==> config.mk <==
export PLATFORM = ihp-sg13g2
export DESIGN_NAME = fifo_nibble_assembler
export DESIGN_NICKNAME = d
export VERILOG_FILES = /design/src/rtl/fifo_nibble_pkg.sv /design/src/rtl/fifo_nibble_assembler.sv
export SDC_FILE = /design/constraint.sdc
export NUM_CORES = 1
export LEC_CHECK = 0
export BUFFER_PORTS_ARGS = -buffer_cell sg13g2_buf_4
export CORE_MARGIN = 20
export CORE_UTILIZATION = 45
export CTS_BUF_LIST = sg13g2_buf_4 sg13g2_buf_8
export CTS_CLUSTER_SIZE = 5
export DETAILED_ROUTE_END_ITERATION = 12
export PLACE_DENSITY = 0.76
export SETUP_SLACK_MARGIN = 0.05
export SYNTH_ARGS = -nofsm -noshare
export SYNTH_HDL_FRONTEND = slang
export SYNTH_SLANG_ARGS = --single-unit
==> constraint.sdc <==
create_clock -name clk_i -period 1.31 [get_ports clk_i]
set_input_delay 0.262 -clock clk_i [delete_from_list [all_inputs] [get_ports clk_i]]
set_output_delay 0.262 -clock clk_i [all_outputs]
set_load 0.01 [all_outputs]
==> src/rtl/fifo_nibble_pkg.sv <==
// Shared constants and state encoding for the nibble-to-word assembler.
package fifo_nibble_pkg;

  localparam int unsigned NIBBLE_WIDTH = 4;

  typedef enum logic {
    COLLECT,
    HOLD
  } assembler_state_t;

endpackage

==> src/rtl/fifo_nibble_assembler.sv <==
// Pops nibbles from a FWFT FIFO and packs them MSB-first into a word presented
// on a valid/ready handshake; flush emits a zero-padded partial word.
module fifo_nibble_assembler
  import fifo_nibble_pkg::*;
#(
  parameter int unsigned NIBBLES_PER_WORD = 4
) (
  input  logic                                     clk_i,
  input  logic                                     reset_i,
  input  logic                                     fifo_empty_i,
  input  logic [NIBBLE_WIDTH-1:0]                  fifo_data_i,
  output logic                                     fifo_read_o,
  input  logic                                     flush_i,
  output logic [NIBBLE_WIDTH*NIBBLES_PER_WORD-1:0] word_o,
  output logic                                     word_valid_o,
  output logic                                     word_partial_o,
  input  logic                                     word_ready_i
);

  localparam int unsigned W    = NIBBLE_WIDTH * NIBBLES_PER_WORD;
  localparam int unsigned CntW = $clog2(NIBBLES_PER_WORD + 1);

  assembler_state_t state_q, state_d;
  logic [W-1:0]     acc_q, acc_d;
  logic [CntW-1:0]  count_q, count_d;
  logic [W-1:0]     word_q, word_d;
  logic             valid_q, valid_d;
  logic             partial_q, partial_d;

  logic [W-1:0]     shifted;
  logic [31:0]      pad_bits;

  // Gated by reset so no pop can reach the FIFO while the block is held in reset.
  assign fifo_read_o = reset_i & (state_q == COLLECT) & ~fifo_empty_i & ~flush_i;

  assign shifted  = {acc_q[W-NIBBLE_WIDTH-1:0], fifo_data_i};
  assign pad_bits = NIBBLE_WIDTH * (NIBBLES_PER_WORD - 32'(count_q));

  always_comb begin
    state_d   = state_q;
    acc_d     = acc_q;
    count_d   = count_q;
    word_d    = word_q;
    valid_d   = valid_q;
    partial_d = partial_q;

    unique case (state_q)
      COLLECT: begin
        if (flush_i) begin
          if (count_q != '0) begin
            // Left-align the collected nibbles so the unfilled tail reads as zero.
            word_d    = acc_q << pad_bits;
            valid_d   = 1'b1;
            partial_d = 1'b1;
            count_d   = '0;
            acc_d     = '0;
            state_d   = HOLD;
          end
        end else if (fifo_read_o) begin
          if (count_q == CntW'(NIBBLES_PER_WORD - 1)) begin
            word_d    = shifted;
            valid_d   = 1'b1;
            partial_d = 1'b0;
            count_d   = '0;
            acc_d     = '0;
            state_d   = HOLD;
          end else begin
            acc_d   = shifted;
            count_d = count_q + CntW'(1);
          end
        end
      end
      HOLD: begin
        if (valid_q && word_ready_i) begin
          valid_d = 1'b0;
          state_d = COLLECT;
        end
      end
    endcase
  end

  always_ff @(posedge clk_i or negedge reset_i) begin
    if (!reset_i) begin
      state_q   <= COLLECT;
      acc_q     <= '0;
      count_q   <= '0;
      word_q    <= '0;
      valid_q   <= 1'b0;
      partial_q <= 1'b0;
    end else begin
      state_q   <= state_d;
      acc_q     <= acc_d;
      count_q   <= count_d;
      word_q    <= word_d;
      valid_q   <= valid_d;
      partial_q <= partial_d;
    end
  end

  assign word_o         = word_q;
  assign word_valid_o   = valid_q;
  assign word_partial_o = partial_q;

endmodule
==> results of run 1 <==
[repair_timing]
| item | CTS | global route |
|---|---|---|
| setup buffers | 0 | 3 |
| setup endpoints to repair | 0 | 15 |
| gates resized for setup | 0 | 1 |
| hold endpoints to repair | 0 | 0 |
[worst paths after layout]
check                        startpoint      endpoint  slack [ps]  cells past startpoint
setup reg to reg             count_q[2]     acc_q[11]         140                      6
hold reg to reg               acc_q[13]     acc_q[13]         290                      2
min in group asynchronous       reset_i    word_o[15]         240                      1
max in group asynchronous       reset_i     word_o[8]         560                      3
hold / removal             word_ready_i  word_valid_o         200                      2
setup / recovery             count_q[2]     acc_q[11]         140                      6
[metal layers]
metal	vias up	part of all wire [%]
Metal4	4	4.7
Metal5	-	0.90
Metal3	54	46
Metal2	795	49
Metal1	943	-
[cell type report]
| type | instances | area (um^2) | area share (%) |
|---|---|---|---|
| Inverter | 14 | 76.2 | 1.77 |
| Sequential cell | 38 | 1860 | 43.2 |
| Clock inverter | 2 | 10.9 | 0.252 |
| Timing Repair Buffer | 63 | 659 | 15.3 |
| Clock buffer | 9 | 131 | 3.03 |
| Multi-Input combinational cell | 161 | 1570 | 36.5 |
[worst max-delay path: cells and delay by family, from the launching register on]
family / cells / cell delay [ps]
buf+inv: 2 / 280
compound gates: 1 / 100
simple gates: 3 / 380
flops: 1 / 270
[placed cells by master (no fill, tap or decap), types with 2 or more instances in the layout]
cell type,synthesis,routed
nor2_1,2,2
inv_1,14,16
nand2_1,36,36
and2_1,2,2
nor3_1,4,4
nor2b_1,8,8
nand2b_1,6,6
a22oi_1,10,10
dfrbpq_1,38,38
a21oi_1,13,13
a221oi_1,4,4
buf_1,3,33
buf_2,11,3
a21o_1,3,3
nand3_1,13,13
mux2_1,8,8
nand3b_1,9,9
o21ai_1,36,36
buf_4,3,36
[state kept, by name, summed over array words and instances (netlist names)]
| signal | flops |
|---|---|
| word_partial_o | 1 |
| word_o | 16 |
| count_q | 3 |
| word_valid_o | 1 |
| state_q | 1 |
| acc_q | 16 |
[power by group through the flow]
stage	combinational, W	clock, W	sequential, W
final	0.00124	0.000500	0.00242
after global routing	0.00137	0.000560	0.00247
after floorplan	0.000735	0	0.00241
after CTS	0.00123	0.000525	0.00243
after global placement	0.00121	0	0.00245
after detailed placement	0.00123	0	0.00245
[cell families after synthesis]
| kind of cell | synth area share (%) |
|---|---|
| and+or+nand+nor | 21.1 |
| muxes | 3.92 |
| AOI/OAI and AO/OA | 17.5 |
| DFF | 50.3 |
| buffers and inverters | 7.16 |
[stage by stage]
step	std cells	util, %	total power [W]	area [um^2]	setup WS [ps]
detailed placement	273	52.8	0.00368	4150	140
finish	287	55.0	0.00416	4310	142
global placement	273	52.8	0.00366	4150	141
floorplan	231	-	0.00314	3700	316
CTS	284	54.6	0.00419	4290	125
global route	287	55.0	0.00440	4310	59.5
==> results.cfg, run 1 <==
[outcome]
status = finished, final reports clean

[sta]
setup_violations = 0
holdWs_ps = 205
finalCritPeriodShare_pct = 89.2
drv_fanout = 0
hold_viol_final = 0
skew_ps = 6.91
tightest_slew_ps = 235
rsz0062_at_grt = false
maxSlewHeadroom_pct = 90.6
period_needed_ps = 1170
drv_slew = 0
timing.setup.tns_ps = 0
fmax_mhz = 856

[worst_setup_path]
crit_type = reg -> reg
slowest_delay_ps = 270
required_ps = 1400
crit_path_cell_trace = nand3b_1, buf_1, nor2b_1, buf_1, nand2_1, o21ai_1
start_kind = flip-flop
cp_common_cell = buf_1
critPathMaxFanout = 8
crit_path_end_kind = flip-flop
worstPathArrival_ps = 1260
slowest_stage = dfrbpq_1

[logic_synthesis]
synthCells = 231
yosysMostFrequentCell = dfrbpq_1
synth_fp_nets = 240
syn_area_per_cell_um2 = 16.0
syn_area_um2 = 3700
synth_top_area_share_pct = 50.3
yosysTopAreaCell = dfrbpq_1
netlist_top_cells_count = dfrbpq_1 (38), nand2_1 (36), o21ai_1 (36)
ys_seq_elements = 38
yosysSeqAreaShare_pct = 50.3
ys.flop_type = dfrbpq_1
synth_warnings = 1
synth.area.top_cells = dfrbpq_1 (50%), o21ai_1 (8.8%), nand2_1 (7.1%)
synth_cell_types = 27

[pwr]
p_per_area_nw_per_um2 = 964
p_int_w = 0.00306
clockPowerShare_pct = 12.0
p_sw_share_pct = 26.5
p_sw_w = 0.00110
combPwrFrac_pct = 29.7
seqPwrFrac_pct = 58.2
power.leakage_nw = 243
ir_worst_vdd_uv = 7650

[floorplan]
die_area_um2 = 17100
die_y_um = 131
pin_count = 28
core_um2 = 7850
die_w_um = 131
nWellTaps = 0
rows = 23
initial_core_util_pct = 47.2

[clocking]
cts-buffers-inserted = 9
ctsHoldBuffers = 0
clock_latency_ps = 220
htreeDepth = 3
clockBufferDepth = 2
clockRootBuffer = buf_4
clkTransAtPathRegs_ps = 40
cts_tree = built
numClockSinks = 38

[grt]
grt_pass1_wl_um = 10800
grt_use_metal2_pct = 14.2
grt_use_total_pct = 5.70
busiest_layer = Metal2
grt.overflow.total = 0
antenna_found_initial = 0
gr-usage-metal3_pct = 9.24
grt_max_degree = 9
first_global_vias = 1679
grt_util_metal4_pct = 0

[finish]
fillers = 443
drive_above_1_share_pct = 14.6
num_antenna_cells = 0
nets = 296
syn_to_final_growth_pct = 16.5

[job]
drv_cap = 0

[routing]
dr.pass1.iters = 4
vias = 1796
finalWirelength_um = 6810
ant_nets = 0
drc = 0
routed-wl-metal3_um = 3110
drtIter0Drc = 96
metal2_length_um = 3320
vias_per_cell = 6.26
wl_per_cell_um = 23.7
wl_metal4_um = 321

[placement]
gp_congestion = 0.508
port_buffers = 27
dp_hpwl_um = 5430

[hold_path]
hp-class = in -> reg
Power figures use the tool's default switching activity.
==> inputs of run 2 (changes only) <==
--- a/config.mk
+++ b/config.mk
@@ -6,6 +6,7 @@
 export NUM_CORES = 1
 export LEC_CHECK = 0
 export BUFFER_PORTS_ARGS = -buffer_cell sg13g2_buf_4
+export CORE_ASPECT_RATIO = 1.1
 export CORE_MARGIN = 20
 export CORE_UTILIZATION = 45
 export CTS_BUF_LIST = sg13g2_buf_4 sg13g2_buf_8
==> results.cfg, run 2 (synthesis results as in run 1) <==
[floorplan]
nWellTaps = 0
die_y_um = 135
core_um2 = 7790
pin_count = 28
die_w_um = 126
rows = 24
initial_core_util_pct = 47.5
die_area_um2 = 17100

[clocking]
clockBufferDepth = 2
ctsHoldBuffers = 0
cts_tree = built
cts-buffers-inserted = 9
htreeDepth = 3
numClockSinks = 38
clock_latency_ps = 220
clockRootBuffer = buf_4
clkTransAtPathRegs_ps = 40
cts_resized = 0
post-cts-setup-buffers = 0

[sta]
hold_viol_final = 0
finalCritPeriodShare_pct = 87.1
setup_ws_ps = 170
rsz0062_at_grt = false
timing.setup.tns_ps = 0
fmax_mhz = 877
drv_slew = 0
skew_ps = 6.61
drv_fanout = 0
setup_violations = 0
period_needed_ps = 1140
tightest_slew_ps = 235
maxSlewHeadroom_pct = 90.6

[placement]
dp_hpwl_um = 5490
port_buffers = 27
place_ws_ps = 102
post-place-cells = 277
gp_congestion = 0.474
place_area_um2 = 4200

[worst_setup_path]
critPathMaxFanout = 7
worstPathArrival_ps = 1240
start_kind = flip-flop
crit_type = reg -> reg
crit_path_end_kind = flip-flop
required_ps = 1410

[routing]
dr.pass1.iters = 4
drtIter0Drc = 87
vias_per_cell = 6.24
vias = 1797
finalWirelength_um = 6890
wl_per_cell_um = 23.9
ant_nets = 0
drc = 0

[pwr]
p_per_area_nw_per_um2 = 968
fin_total_pwr_w = 0.00420
ir_worst_vdd_uv = 6550
power.leakage_nw = 236

[finish]
layout_common_cells = dfrbpq_1 (38), nand2_1 (36), o21ai_1 (36), buf_4 (36), buf_1 (32)
drive_above_1_share_pct = 15.3
syn_to_final_growth_pct = 17.2
nets = 297
fin_cells = 288
final_common_cell = dfrbpq_1
final_area_um2 = 4340
num_antenna_cells = 0
fillers = 451

[job]
drv_cap = 0

[grt]
grt_max_degree = 9
grt_use_total_pct = 6.09
grt_pass1_wl_um = 11500
antenna_found_initial = 0
first_global_vias = 1831
grt.overflow.total = 0

[hold_path]
hp-class = in -> reg

[outcome]
status = finished, final reports clean
-- run 2: final timing paths --
| check | slack, ps | start | endpoint | cells past startpoint |
|---|---|---|---|---|
| min in group asynchronous | 260 | reset_i | word_o[9] | 1 |
| min | 210 | word_ready_i | word_valid_o | 2 |
| max reg2reg | 170 | count_q[0] | word_o[12] | 7 |
| max | 170 | count_q[0] | word_o[12] | 7 |
| max in group asynchronous | 530 | reset_i | word_o[12] | 3 |
| min reg2reg | 290 | word_o[6] | word_o[6] | 2 |
-- run 2: critical path, stage by stage (launching register included) --
cell,delay [ps]
dfrbpq_1,250
buf_2,160
buf_8,100
buf_1,130
nand3b_1,100
a21oi_1,70
o21ai_1,120
nand3_1,90
-- run 2: power by group --
| part | internal [W] | switching, W |
|---|---|---|
| logic | 0.000640 | 0.000618 |
| clock network | 0.000256 | 0.000255 |
| registers | 0.00218 | 0.000249 |
-- run 2: per-layer routing --
layer,vias up,routed length (um),global-route usage (%)
Metal5,-,0,0
Metal4,0,93,0
Metal3,24,2940,9.10
Metal2,824,3860,16.2
Metal1,949,-,-
-- run 2: per-stage QoR --
step	hold WS (ps)	util (%)
floorplan	263	-
global placement	271	53.8
detailed placement	283	53.8
CTS	190	55.7
global route	192	55.7
finish	206	55.7
-- run 2: cell type report --
cell class                 count  area (um^2)  share of cell area (%)
multi-input combinational    161         1570                    36.3
timing repair buffer          64          684                    15.8
inverter                      14         76.2                    1.76
clock buffer                   9          131                    3.01
sequential                    38         1860                    42.9
clock inverter                 2         10.9                   0.251
==> inputs of run 3 (changes only) <==
--- a/config.mk
+++ b/config.mk
@@ -12,8 +12,8 @@
 export CTS_BUF_LIST = sg13g2_buf_4 sg13g2_buf_8
 export CTS_CLUSTER_SIZE = 5
 export DETAILED_ROUTE_END_ITERATION = 12
-export PLACE_DENSITY = 0.76
-export SETUP_SLACK_MARGIN = 0.05
+export PLACE_DENSITY = 0.78
+export SETUP_SLACK_MARGIN = 0.15
 export SYNTH_ARGS = -nofsm -noshare
 export SYNTH_HDL_FRONTEND = slang
 export SYNTH_SLANG_ARGS = --single-unit
==> constraint.sdc (replaced) <==
create_clock -name clk_i -period 1 [get_ports clk_i]
set_input_delay 0.2 -clock clk_i [delete_from_list [all_inputs] [get_ports clk_i]]
set_output_delay 0.2 -clock clk_i [all_outputs]
set_load 0.01 [all_outputs]
==> results.cfg, run 3 (synthesis results as in run 1) <==
[clocking]
numClockSinks = 38
clkTransAtPathRegs_ps = 40
clock_latency_ps = 230
clockBufferDepth = 2
cts-buffers-inserted = 9
clockRootBuffer = buf_4
htreeDepth = 3
cts_tree = built

[hold_path]
hp-class = in -> reg

[sta]
maxSlewHeadroom_pct = 89.5
setup_violations = 26
finalCritPeriodShare_pct = 106
drv_fanout = 0
period_needed_ps = 1060
tightest_slew_ps = 262
setup_ws_ps = -57.8
hold_viol_final = 0
holdWs_ps = 133
skew_ps = 7.40
fmax_mhz = 945
rsz0062_at_grt = true
drv_slew = 0

[worst_setup_path]
critPathMaxFanout = 6
start_kind = flip-flop
slowest_delay_ps = 220
crit_type = reg -> reg
crit_path_end_kind = flip-flop
worstPathArrival_ps = 1170
required_ps = 1110
cp_top_family = buffers and inverters
cp_num_buf_inv = 3
slowest_stage = dfrbpq_2
crit_path_cell_trace = or3_1, buf_2, buf_1, nand3_1, buf_4, o21ai_1, mux2_1

[finish]
syn_to_final_growth_pct = 35.1
num_antenna_cells = 0
nets = 328
final_core_util_pct = 64.2
multiInputGateArea_um2 = 1710
fillers = 381
layout_common_cells = buf_1 (39), buf_4 (38), o21ai_1 (36), dfrbpq_1 (34), nand2_2 (23)
drive_above_1_share_pct = 33.9
regArea_um2 = 1870
final_common_cell = buf_1

[routing]
finalWirelength_um = 8560
drtIter0Drc = 105
vias = 2013
ant_nets = 0
drc = 0
dr.pass1.iters = 4
wl_per_cell_um = 26.8
vias_per_cell = 6.31

[floorplan]
die_y_um = 135
core_um2 = 7790
die_w_um = 126
initial_core_util_pct = 47.5
die_area_um2 = 17100
nWellTaps = 0
rows = 24
pin_count = 28

[placement]
dp_hpwl_um = 6230
port_buffers = 27
gp_congestion = 0.473
place_ws_ps = -45.8

[grt]
grt_max_degree = 9
grt.overflow.total = 0
antenna_found_initial = 0
grt_use_total_pct = 6.86
grt_pass1_wl_um = 12500
first_global_vias = 1930

[job]
drv_cap = 0

[pwr]
ir_worst_vdd_uv = 6330
p_per_area_nw_per_um2 = 1260
power.leakage_nw = 215

[outcome]
violations = setup timing
status = complete, but fails checks
run 3: changes by cell type in the layout (fill, tap and decap cells not counted), sizes merged:
cell  delta
buf     +31
run 3: area by class of cell:
class	instances	share of cell area, %
Inverter	14	1.52
Multi-Input combinational cell	161	34.2
Timing Repair Buffer	95	24.0
Clock inverter	2	0.218
Clock buffer	9	2.61
Sequential cell	38	37.4
run 3: power by group:
group          internal, W  switching (W)
Clock             0.000335       0.000345
Sequential         0.00287       0.000301
Combinational      0.00130        0.00113
run 3: through the flow:
step / setup TNS [ps] / cell area (um^2) / instances / total power (W)
after CTS: -135 / 4740 / 315 / 0.00595
after detailed placement: -449 / 4400 / 291 / 0.00508
after global placement: -95.6 / 4400 / 291 / 0.00501
after floorplan: 0 / 3820 / 231 / 0.00426
final: -843 / 5000 / 319 / 0.00628
after global routing: -2320 / 5000 / 319 / 0.00659
run 3: timing repair:
action | in CTS | in global routing
hold buffers | 0 | 0
pin swaps | 8 | 18
endpoints found under the setup margin | 39 | 39
cloned | 0 | 0
setup buffers | 13 | 4
gates resized for setup | 24 | 38
run 3: per-layer routing:
layer	GRT usage (%)	up-vias	routed length [um]
Metal4	0.198	5	738
Metal2	19.6	904	4600
Metal3	9.14	99	3150
Metal1	-	1005	-
Metal5	0	-	69
run 3: path summary, 6_finish.rpt:
kind | end | slack [ps] | start | depth (start not counted)
max | word_o[9] | -60 | count_q[1] | 7
min | word_valid_o | 130 | word_ready_i | 2
max reg2reg | word_o[9] | -60 | count_q[1] | 7
min reg2reg | acc_q[13] | 280 | acc_q[13] | 2
max in group asynchronous | acc_q[12] | 270 | reset_i | 3
min in group asynchronous | count_q[1] | 390 | reset_i | 2
